$ cat src/rtl/i2c_slave_tx_seq.sv
// rtl/i2c_slave_tx_seq.sv - I2C slave read-path transmit sequencer; I2C_SLAVE_TX_CLK_STRETCH_EN enables clock stretching on TX buffer empty
// Drives load/shift of an MSB-first, all-ones-reset shift register and gates SDA per bit.
module i2c_slave_tx_seq #(
    parameter int DATA_BITS = 8
) (
    input  logic                 clk,
    input  logic                 rst,
    input  logic                 tx_start,
    input  logic                 scl_rise,
    input  logic                 scl_fall,
    input  logic                 start_detect,
    input  logic                 stop_detect,
    input  logic                 sda_in,
    input  logic [DATA_BITS-1:0] tx_data,
    input  logic                 tx_valid,
    output logic                 tx_ready,
    output logic [DATA_BITS-1:0] sr_data,
    output logic                 sr_load,
    output logic                 sr_shift,
    output logic                 sda_drive_en,
    output logic                 scl_hold,
    output logic                 master_ack,
    output logic                 master_nack,
    output logic                 underrun,
    output logic                 busy
);
    localparam int CNT_W = $clog2(DATA_BITS);
    localparam logic [CNT_W-1:0] LAST_BIT = CNT_W'(DATA_BITS - 1);

    typedef enum logic [2:0] {
        IDLE,
        FETCH,
        DRIVE,
        ACK_WAIT,
        ACK_HOLD
    } state_t;

    state_t           state;
    state_t           state_nxt;
    logic [CNT_W-1:0] bit_cnt;
    logic             ack_ok;
    logic             abort;
    logic             fetch_go;
    logic             last_bit;
    logic             starved;

    // A bus START/STOP outranks every other event and suppresses all side effects
    assign abort    = (start_detect | stop_detect) && (state != IDLE);
    assign last_bit = (bit_cnt == LAST_BIT);
    assign starved  = (state == FETCH) && !tx_valid && !abort;

`ifdef I2C_SLAVE_TX_CLK_STRETCH_EN
    assign fetch_go = tx_valid;
`else
    // Without stretching, an empty buffer still loads: the master reads all ones
    assign fetch_go = 1'b1;
`endif

    assign tx_ready = (state == FETCH) && tx_valid && !abort;
    assign sr_load  = (state == FETCH) && fetch_go && !abort;
    assign sr_data  = tx_valid ? tx_data : '1;
    assign sr_shift = (state == DRIVE) && scl_fall && !last_bit && !abort;

    always_comb begin
        state_nxt = state;
        if (abort) begin
            state_nxt = IDLE;
        end else begin
            case (state)
                IDLE:     if (tx_start) state_nxt = FETCH;
                FETCH:    if (fetch_go) state_nxt = DRIVE;
                DRIVE:    if (scl_fall && last_bit) state_nxt = ACK_WAIT;
                ACK_WAIT: if (scl_rise) state_nxt = ACK_HOLD;
                ACK_HOLD: if (scl_fall) state_nxt = ack_ok ? FETCH : IDLE;
                default:  state_nxt = IDLE;
            endcase
        end
    end

    always_ff @(posedge clk or posedge rst) begin
        if (rst) begin
            state        <= IDLE;
            bit_cnt      <= '0;
            ack_ok       <= 1'b0;
            sda_drive_en <= 1'b0;
            scl_hold     <= 1'b0;
            master_ack   <= 1'b0;
            master_nack  <= 1'b0;
            underrun     <= 1'b0;
            busy         <= 1'b0;
        end else begin
            state        <= state_nxt;
            busy         <= (state_nxt != IDLE);
            // Drive enable rises together with the freshly loaded MSB
            sda_drive_en <= (state_nxt == DRIVE);
            master_ack   <= 1'b0;
            master_nack  <= 1'b0;

            if (sr_load) begin
                bit_cnt <= '0;
            end else if (sr_shift) begin
                bit_cnt <= bit_cnt + 1'b1;
            end

            if ((state == ACK_WAIT) && scl_rise && !abort) begin
                ack_ok      <= !sda_in;
                master_ack  <= !sda_in;
                master_nack <= sda_in;
            end

`ifdef I2C_SLAVE_TX_CLK_STRETCH_EN
            scl_hold <= starved;
            underrun <= 1'b0;
`else
            scl_hold <= 1'b0;
            underrun <= starved;
`endif
        end
    end
endmodule

$ cat config.mk
export PLATFORM = ihp-sg13g2
export DESIGN_NAME = i2c_slave_tx_seq
export DESIGN_NICKNAME = d
export VERILOG_FILES = /design/src/rtl/i2c_slave_tx_seq.sv
export SDC_FILE = /design/constraint.sdc
export NUM_CORES = 1
export LEC_CHECK = 0
export ABC_AREA = 1
export BUFFER_PORTS_ARGS = -buffer_cell sg13g2_buf_2
export CAP_MARGIN = 20
export CORE_AREA = 20 20 83 86
export DETAILED_ROUTE_END_ITERATION = 8
export DIE_AREA = 0 0 103 106
export SYNTH_ARGS = -nofsm -noshare
export SYNTH_HDL_FRONTEND = slang
export SYNTH_SLANG_ARGS = --single-unit
$ cat constraint.sdc
create_clock -name clk -period 1.4 [get_ports clk]
set_input_delay 0 -clock clk [delete_from_list [all_inputs] [get_ports clk]]
set_output_delay 0 -clock clk [all_outputs]
set_load 0.1 [all_outputs]
==> summary.md, run 1 <==
* 0.00120 sq mm — mapped cell area
* 90.3% — Max-slew headroom
* finished, final reports clean — result of the run
* 248 — fill cell total of the finished layout
* 136 — layout net count
* 27.8% — Area growth syn-to-layout
* 0 — count of final setup violators
* 1 — Yosys warning count
* 0.53 ns — r2r setup slk
* 103 um — horizontal extent of the die
* 12 — FF+latch count, synth
* built — clock tree from TritonCTS
* 577 — detailed-route via count
* 31 — drt initial violations
* 0.07 ns — clk slew on worst S/H paths
* 48.9% — top cell type's share of synthesized area
* 43.6% — fraction of layout instances using a drive strength above 1
* 20 — number of distinct library cells after synthesis
* 5 — R2R depth
* 800 mW/mm^2 — PwrDens
* 4 — Initial DRT Pass Iterations
* 2550 um — Total Wirelength
* 4.93 — via/cell ratio
* 9 — maximum number of pins on one net before global-route repair
* dfrbpq_1 — dominant cell type by area after synthesis
* 0 — number of antenna violations at the first check in global routing
* flip-flop — CP Launch Type
* 3 — total CTS buffers
* 0 ns — accumulated negative setup slack
* 0 — overall overflow remaining after global route
* 0.0109 sq mm — die area
* 1.08 ns — post-layout minimum cycle time
* 14.9 sq um — average size of a mapped cell
* 0 — Resized Gates After CTS
* 1.21% — post-synthesis xor/xnor area fraction
* 2 — clock tree buffer depth
* input pin to flip-flop — type of the worst min-delay path
* 1 — CTS H-tree depth
* buf_2 — clock root buffer
* 0.00123 W — total power of the final layout
* flip-flop to primary output — kind of critical path
* 571 — vias in the first global route
* 98 — syn_nets
* 7 — Max FO, Critical Path
* 12 — clock sink count
* 0.00377 sq mm — core region area
* 0.623 — gpl congestion
* 106 um — die height
* false — setup repair after global routing missed its margin
* 0% — share of synthesized area spent on multiplexers
* 0.244 ns — Worst Tran Pin Value
* dfrbpq_1 (49%), nand2b_1 (7.5%), nand3_1 (6.8%) — biggest area contributors in the synthesized netlist
* 3.28 mV — IR Drop Worst-Case VDD
* 0 — Taps Inserted
* bit_cnt[0]$_DFFE_PP0P_ — FF-to-FF End
* 928 MHz — highest attainable clock frequency
* 3.37% — GRT Total Usage
* 34 — total I/O pin count
* primary output — crit path capture type
* 1.08 ns — arrival time of the worst setup path
* 0.00734 ns — Clock Skew
* stop_detect — hold path startpoint
* 0 — antenna viol nets, final
* 77.0% — final critical-path share of the clock period
* 32 — Port Buffer Count
* 0 — diode insertion count for antenna repair
* 1.40 ns — WP data required
* 38.5% — fraction of the mapped netlist area in simple logic gates
* 0 — Final Hold Fails
* 0 — final routed DRC violation total
* 48.9% — Seq/Total Area, Yosys
* state[0]$_DFF_PP0_ — Reg2Reg Launch Point
* 3.32% — share of the synthesized area in compound gates (AO/OA/AOI/OAI)
* 4 — cell depth of the worst min-delay path
* 31.9% — starting density of the core
* simple AND/OR/NAND/NOR gates — combinational family with the most area after synthesis
* 0 — pins over their fanout limit
* state[2]$_DFF_PP0_ — Endpoint, Worst Hold
* 146 nW — P_leak
* 16 — standard-cell rows
* 3840 um — wire length of the first global-routing pass
* 0.16 ns — Skew-Pair Late Insertion Delay
* 81 — gate count after technology mapping
* 0 — number of maximum-capacitance constraint violations
* 2220 um — half-perimeter wire length after detailed placement
* 21.8 um — routed length per instance
* 0 — number of slew-limit violations in the final report
cell type report:
| class | count | area (sq um) | area share, % |
|---|---|---|---|
| multi-input cells | 55 | 517 | 33.6 |
| clock buffers | 3 | 27.2 | 1.77 |
| tie cells | 1 | 7.26 | 0.472 |
| repair buffers | 35 | 321 | 20.9 |
| inverters | 11 | 76.2 | 4.96 |
| flip-flops and latches | 12 | 588 | 38.3 |
report_power, final:
part,total (W),switching [W],internal [W]
Sequential,0.000662,0.0000533,0.000608
Combinational,0.000463,0.000322,0.000141
Clock,0.000105,0.0000620,0.0000428
metal layers:
metal | global-route usage (%) | vias up | wire length, um
Metal5 | 0 | - | 0
Metal4 | 0 | 0 | 16
Metal3 | 5.40 | 4 | 1120
Metal2 | 8.55 | 239 | 1410
Metal1 | - | 334 | -
layout by cell type, fill, tap and decap left out, types with 2 or more instances in the layout:
master / synthesis / routed
buf_2: 0 / 35
inv_4: 2 / 2
nor2_1: 4 / 4
inv_1: 6 / 6
nand2_2: 4 / 4
a21oi_1: 2 / 2
nor2_2: 6 / 6
inv_2: 3 / 3
dfrbpq_1: 12 / 12
buf_1: 2 / 2
nand2_1: 7 / 7
nand3_1: 9 / 9
nand4_1: 2 / 2
nand2b_1: 10 / 10
nor2b_1: 6 / 6
worst max path at each step:
| stage | start | endpoint | depth (start not counted) |
|---|---|---|---|
| after global placement | state[0]$_DFF_PP0_ | tx_ready | 5 |
| after detailed placement | state[0]$_DFF_PP0_ | tx_ready | 5 |
| final | state[0]$_DFF_PP0_ | tx_ready | 5 |
| after CTS | state[0]$_DFF_PP0_ | tx_ready | 5 |
| after global routing | state[0]$_DFF_PP0_ | tx_ready | 5 |
| after floorplan | state[0]$_DFF_PP0_ | tx_ready | 4 |
critical path, stage by stage, from the launching register on:
cell      delay (ns)
dfrbpq_1        0.26
inv_2           0.05
nor2_2          0.05
nand3_1         0.22
nor2b_1         0.10
buf_2           0.24
per-stage QoR:
| stage | util (%) | hold slack (ns) | setup WS (ns) | area (sq um) | cells |
|---|---|---|---|---|---|
| final | 40.7 | 0.0773 | 0.322 | 1540 | 117 |
| after global placement | 39.6 | 0.133 | 0.534 | 1490 | 113 |
| after CTS | 40.7 | 0.0685 | 0.288 | 1540 | 117 |
| after detailed placement | 39.6 | 0.135 | 0.499 | 1490 | 113 |
| after global routing | 40.7 | 0.0937 | 0.178 | 1540 | 117 |
| after floorplan | - | 0.0574 | 0.236 | 1200 | 81 |
what timing repair did:
action / in CTS / in global routing
hold buffers: 1 / 0
setup buffers: 0 / 0
endpoints found under the hold margin: 2 / 0
synthesized netlist by cell type (all sizes together):
cell type / instances
nand3: 9
inv: 11
a21oi: 2
nand2b: 10
nand4: 2
nor2: 10
o21ai: 1
a21o: 1
nor3: 2
nand2: 11
tielo: 1
nor2b: 6
dfrbpq: 12
xnor2: 1
buf: 2
logic make-up after synthesis:
logic type             count (synthesis)
flip-flops                            12
other                                  1
AO/OA/AOI/OAI                          4
AND/OR/NAND/NOR                       50
buffers and inverters                 13
XOR/XNOR                               1
registers in the layout (all words and copies together) (netlist names):
name / cells
underrun: 1
busy: 1
bit_cnt: 3
master_ack: 1
sda_drive_en: 1
state: 3
master_nack: 1
ack_ok: 1
No activity file was read; power rests on OpenSTA's default activity.
==> inputs of run 2 (changes only) <==
Clock period 1.4 ns to 1 ns, I/O delays scaled along.
==> run 2 against run 1 <==
  * Largest cell class unchanged
  * Power rose by 44%
  * Via count rose by 9.0%
  * Sequential power rose by 42%
  * Highest routed layer unchanged
  * Register-to-register slack got worse by 0.40 ns
  * Global-route usage rose by 0.20 points
==> summary.md, run 2 (synthesized netlist as in run 1, its figures left out) <==
* 1220 um — total Metal3 wirelength after detailed routing, +8.8%
* 4 — number of buffer and inverter stages on the critical path, +2
* 39.0% — power share of the combinational group, +1.4 points
* flip-flop to primary output — kind of critical path
* 91.1% — Max-slew headroom, +0.87 points
* 1.00 ns — WP data required, -0.40 ns
* 106 um — die height, unchanged
* 0 — final routed DRC violation total, unchanged
* 0 — number of antenna violations at the first check in global routing, unchanged
* 0 — number of maximum-capacitance constraint violations, unchanged
* 4 — Initial DRT Pass Iterations, unchanged
* stop_detect — hold path startpoint
* 0 — Final Hold Fails, unchanged
* 16 — standard-cell rows, unchanged
* 658 — vias in the first global route, +15%
* 8.1% — share of total power in the clock network, -0.4 points
* dfrbpq_2 — cell with the largest stage delay on the worst path
* 0.96 ns — arrival time of the worst setup path, -0.12 ns
* 0.000633 W — Psw, +45%
* 1 — CTS H-tree depth, unchanged
* simple AND/OR/NAND/NOR gates — cell family with the largest share of critical-path delay
* 96.1% — final critical-path share of the clock period
* 0.00252 ns — Clock Skew, -0.00481 ns
* 4 — cell depth of the worst min-delay path, unchanged
* 0.00178 W — total power of the final layout, +44%
* 2 — clock tree buffer depth, unchanged
* 0 — antenna viol nets, final, unchanged
* buf_2 — most common library cell in the layout ignoring fill and taps
* built — clock tree from TritonCTS
* 0 — count of final setup violators, unchanged
* buf_2 (32), nand2b_1 (10), nand3_1 (9), dfrbpq_1 (9), nand2_1 (7) — commonest cells after routing, fill and taps aside
* 0.16 ns — Skew-Pair Late Insertion Delay, about the same
* 0.961 ns — post-layout minimum cycle time
* 0 — number of slew-limit violations in the final report, unchanged
* true — setup repair after global routing missed its margin
* 0.00114 W — internal power component, +44%
* buf_2 — clock root buffer
* 23.0 um — routed length per instance, +5.4%
* 0.0109 sq mm — die area, unchanged
* 42.3% — end-of-flow core utilization, +1.5 points
* 146 nW — P_leak, about the same
* 35.6% — sw frac, +0.097 points
* flip-flop — CP Launch Type
* 52.9% — sequential cell fraction of total power, -0.9 points
* primary output — crit path capture type
* 5.09 mV — IR Drop Worst-Case VDD, +55%
* 0.23 ns — stage delay of the slowest cell on the critical path, -0.03 ns
* 4 — Max FO, Critical Path, -3
* 32.6% — Area growth syn-to-layout
* 629 — detailed-route via count, +9.0%
* state[1]$_DFF_PP0_ — Reg2Reg Launch Point
* 0 — diode insertion count for antenna repair, unchanged
* 7 — total number of cells along the worst setup path, +2
* 79 um — WL Metal4, +390%
* 27 — drt initial violations, -13%
* input pin to flip-flop — type of the worst min-delay path
* 5.29 — via/cell ratio, +7.2%
* 1430 um — Metal2 Wirelength, +1.6%
* 0.06 ns — clk slew on worst S/H paths, about the same
* inv_2 — Crit path top cell by count
* 2290 um — half-perimeter wire length after detailed placement, +3.1%
* 34 — total I/O pin count, unchanged
* 0 — Taps Inserted, unchanged
* 3 — total CTS buffers, unchanged
* 46.2% — fraction of layout instances using a drive strength above 1, +2.6 points
* 138 — layout net count, +1.5%
* 32 — Port Buffer Count, unchanged
* 0.0916 ns — Worst Hold Slack, +0.0143 ns
* 9 — maximum number of pins on one net before global-route repair, unchanged
* 1040 MHz — highest attainable clock frequency
* 4200 um — wire length of the first global-routing pass, +9.4%
* 8 — R2R depth, +3
* 31.9% — starting density of the core, unchanged
* 0.00377 sq mm — core region area, unchanged
* bit_cnt (3), state (3) — Largest regs
* 103 um — horizontal extent of the die, unchanged
* bit_cnt[2]$_DFFE_PP0P_ — FF-to-FF End
* finished, final reports clean — result of the run
* 0 — pins over their fanout limit, unchanged
* state[2]$_DFF_PP0_ — Endpoint, Worst Hold
* 0.222 ns — Worst Tran Pin Value, -0.0218 ns
* 12 — clock sink count, unchanged
* 1110 mW/mm^2 — PwrDens, +39%
* inv_4 > nor3_2 > inv_2 > nor2_2 > nand2_2 > inv_2 > buf_8 — CP Cell Sequence
* 0.13 ns — r2r setup slk, -0.40 ns
* 3.57% — GRT Total Usage, +0.20 points
* 2730 um — Total Wirelength, +7.2%
* 0 — overall overflow remaining after global route, unchanged
* 0.643 — gpl congestion, +3.1%
## run 2: cell type report
cell class / instances / area [sq um]
flip-flops and latches: 12 / 593
clock buffers: 3 / 27.2
fillers: 240 / 2180
multi-input cells: 55 / 521
inverters: 11 / 76.2
repair buffers: 37 / 370
tie cells: 1 / 7.26
## run 2: metrics by stage
step | setup TNS [ns] | setup WS, ns | instances | area, sq um
2_1_floorplan | 0 | 0.0445 | 81 | 1210
3_3_place_gp | 0 | 0.141 | 114 | 1500
3_5_place_dp | 0 | 0.123 | 114 | 1500
4_1_cts | 0 | 0.00389 | 118 | 1570
5_1_grt | -0.0407 | -0.0294 | 119 | 1590
6_report | 0 | 0.0388 | 119 | 1590
## run 2: tightest hold or removal path, cell delays in order
cell,delay (ns)
buf_2,0.06
nor2_2,0.04
nand3_1,0.05
nand2_1,0.07
## run 2: power groups by stage
stage	clock (W)	combinational [W]	sequential, W
2_1_floorplan	0	0.000403	0.00105
3_3_place_gp	0	0.000648	0.000939
3_5_place_dp	0	0.000658	0.000942
4_1_cts	0.000150	0.000671	0.000931
5_1_grt	0.000160	0.000750	0.000946
6_report	0.000144	0.000693	0.000939
## run 2: metal layers
metal	up-vias	GRT usage, %	share of wire, %
Metal5	-	0	0
Metal4	0	0	2.9
Metal3	18	5.92	45
Metal2	275	8.78	52
Metal1	336	-	-
## run 2: timing repair
item | CTS | global route
setup endpoints to repair | 3 | 3
hold endpoints to repair | 2 | 0
gates resized for setup | 4 | 4
pin swaps | 0 | 2
hold buffers | 1 | 0
setup buffers | 0 | 1
## run 2: how the worst max path moves through the flow
stage / startpoint / to / slack (ns)
2_1_floorplan: state[1]$_DFF_PP0_ / bit_cnt[2]$_DFFE_PP0P_ / 0.04
3_3_place_gp: state[1]$_DFF_PP0_ / sr_shift / 0.14
3_5_place_dp: state[1]$_DFF_PP0_ / sr_shift / 0.12
4_1_cts: state[2]$_DFF_PP0_ / sr_shift / 0.004
5_1_grt: state[1]$_DFF_PP0_ / sr_shift / -0.03
6_report: state[1]$_DFF_PP0_ / sr_shift / 0.04
==> inputs of run 3 (changes only) <==
Settings changed: RECOVER_POWER from default to 25.
==> run 3 against run 2 <==
  * First-iteration DRC count up 3.7%
  * Via count up 0.64%
  * Cell count unchanged
  * Register-to-register slack is essentially flat
  * Clock power is essentially flat
  * Sequential share of layout area up 0.085 points
  * Cell area decreased by 0.23%
  * Fmax stayed put
  * Sequential power is essentially flat
  * Critical endpoint unchanged
  * Largest cell class unchanged
  * Highest routed layer unchanged
==> summary.md, run 3 (synthesized netlist as in run 1, its figures left out) <==
* finished, final reports clean — result of the run
* 658 — vias in the first global route, unchanged
* 4 — cell depth of the worst min-delay path, unchanged
* bit_cnt (3), state (3) — Largest regs
* 521 sq um — multi-input logic area, unchanged
* 0 — number of maximum-capacitance constraint violations, unchanged
* 2290 um — half-perimeter wire length after detailed placement, unchanged
* 0 — final routed DRC violation total, unchanged
* 0.16 ns — Skew-Pair Late Insertion Delay, about the same
* 32.3% — Area growth syn-to-layout
* 31.9% — starting density of the core, unchanged
* 82.9% — Max-slew headroom, -8.3 points
* 4 — Initial DRT Pass Iterations, unchanged
* 106 um — die height, unchanged
* 3.57% — GRT Total Usage, unchanged
* 0 — diode insertion count for antenna repair, unchanged
* 0 — overall overflow remaining after global route, unchanged
* 0.00377 sq mm — core region area, unchanged
* 0.00252 ns — Clock Skew, unchanged
* 2 — clock tree buffer depth, unchanged
* 96.1% — final critical-path share of the clock period, about the same
* 0 — Taps Inserted, unchanged
* 8 — R2R depth, unchanged
* flip-flop — CP Launch Type
* 9 — maximum number of pins on one net before global-route repair, unchanged
* 138 — layout net count, unchanged
* 2750 um — Total Wirelength, +0.51%
* 44.5% — fraction of layout instances using a drive strength above 1, -1.7 points
* 633 — detailed-route via count, +0.64%
* 12 — clock sink count, unchanged
* 146 nW — P_leak, about the same
* primary output — crit path capture type
* 4200 um — wire length of the first global-routing pass, unchanged
* flip-flop to primary output — kind of critical path
* 1040 MHz — highest attainable clock frequency, unchanged
* 0 — number of slew-limit violations in the final report, unchanged
* 0 — count of final setup violators, unchanged
* 0.961 ns — post-layout minimum cycle time, +0.000000100 ns
* 34 — total I/O pin count, unchanged
* 103 um — horizontal extent of the die, unchanged
* 23.1 um — routed length per instance, +0.51%
* 42.2% — end-of-flow core utilization, -0.096 points
* buf_2 — clock root buffer
* 16 — standard-cell rows, unchanged
* 0.123 ns — Worst Setup Slack post-DPL, unchanged
* 0.0109 sq mm — die area, unchanged
* 242 — fill cell total of the finished layout, +0.83%
* buf_2 — most common library cell in the layout ignoring fill and taps
* input pin to flip-flop — type of the worst min-delay path
* built — clock tree from TritonCTS
* 0.0388 ns — minimum setup slack in the final design, -0.000000100 ns
* 0 — antenna viol nets, final, unchanged
* 1 — CTS H-tree depth, unchanged
* 593 sq um — FF+latch area, unchanged
* 0.06 ns — clk slew on worst S/H paths, about the same
* 0.00150 sq mm — post-placement cell area, unchanged
* buf_2 (30), nand2b_1 (10), nand3_1 (9), dfrbpq_1 (9), nand2_1 (7) — commonest cells after routing, fill and taps aside
* 0 — pins over their fanout limit, unchanged
* 0.96 ns — arrival time of the worst setup path, about the same
* 79 um — WL Metal4, unchanged
* 32 — Port Buffer Count, unchanged
* 3 — total CTS buffers, unchanged
* 0.643 — gpl congestion, unchanged
* 4 — Max FO, Critical Path, unchanged
* 5.32 — via/cell ratio, +0.64%
* 0 — number of antenna violations at the first check in global routing, unchanged
* true — setup repair after global routing missed its margin
* 0.00177 W — total power of the final layout, about the same
* 1.00 ns — WP data required, about the same
* 1430 um — Metal2 Wirelength, -0.14%
* 5.31 mV — IR Drop Worst-Case VDD, +4.4%
* 0.00159 sq mm — finished layout cell area, -0.23%
* 0.429 ns — Worst Tran Pin Value, +0.207 ns
* 1120 mW/mm^2 — PwrDens, +0.17%
* 1240 um — total Metal3 wirelength after detailed routing, +1.4%
* 28 — drt initial violations, +3.7%
* 0 — Final Hold Fails, unchanged
run 3: through the flow:
| step | hold slack (ns) | instances | setup TNS (ns) |
|---|---|---|---|
| final | 0.0916 | 119 | 0 |
| after global routing | 0.116 | 119 | -0.0407 |
| after CTS | 0.0844 | 118 | 0 |
| after detailed placement | 0.136 | 114 | 0 |
| after global placement | 0.134 | 114 | 0 |
| after floorplan | 0.0574 | 81 | 0 |
run 3: worst max-delay path, cell delays in order (launching register included):
cell and delay [ns]:
dfrbpq_2 0.23, inv_4 0.04, nor3_2 0.11, inv_2 0.06, nor2_2 0.10, nand2_2 0.10
inv_2 0.06, buf_8 0.11
run 3: final timing paths:
check	endpoint	from	slack (ns)
max	sr_shift	state[1]$_DFF_PP0_	0.04
min	state[2]$_DFF_PP0_	stop_detect	0.09
max reg2reg	bit_cnt[2]$_DFFE_PP0P_	state[1]$_DFF_PP0_	0.13
min reg2reg	bit_cnt[1]$_DFFE_PP0P_	bit_cnt[1]$_DFFE_PP0P_	0.32
max in group asynchronous	busy$_DFF_PP0_	rst	0.60
min in group asynchronous	state[0]$_DFF_PP0_	rst	0.20
run 3: what timing repair did:
item                                    CTS  global route
pin swaps                                 0             2
hold buffers                              1             0
setup buffers                             0             1
endpoints found under the setup margin    3             3
endpoints found under the hold margin     2             0
gates resized for setup                   4             4
run 3: report_power, final:
part | total [W] | switching (W) | internal [W]
registers | 0.000939 | 0.0000798 | 0.000859
logic | 0.000692 | 0.000469 | 0.000223
clock network | 0.000144 | 0.0000840 | 0.0000598
run 3: final cells by class:
cell class              instances  share of cell area, %
multi-input cells              55                   32.7
repair buffers                 37                   23.0
clock buffers                   3                   1.71
flip-flops and latches         12                   37.3
inverters                      11                   4.79
tie cells                       1                  0.456
run 3: per-layer routing:
layer   track usage [%]  share of wire (%)  vias up
Metal5                0                  0        -
Metal4                0                2.9        0
Metal2             8.78                 52      279
Metal1                -                  -      336
Metal3             5.92                 45       18
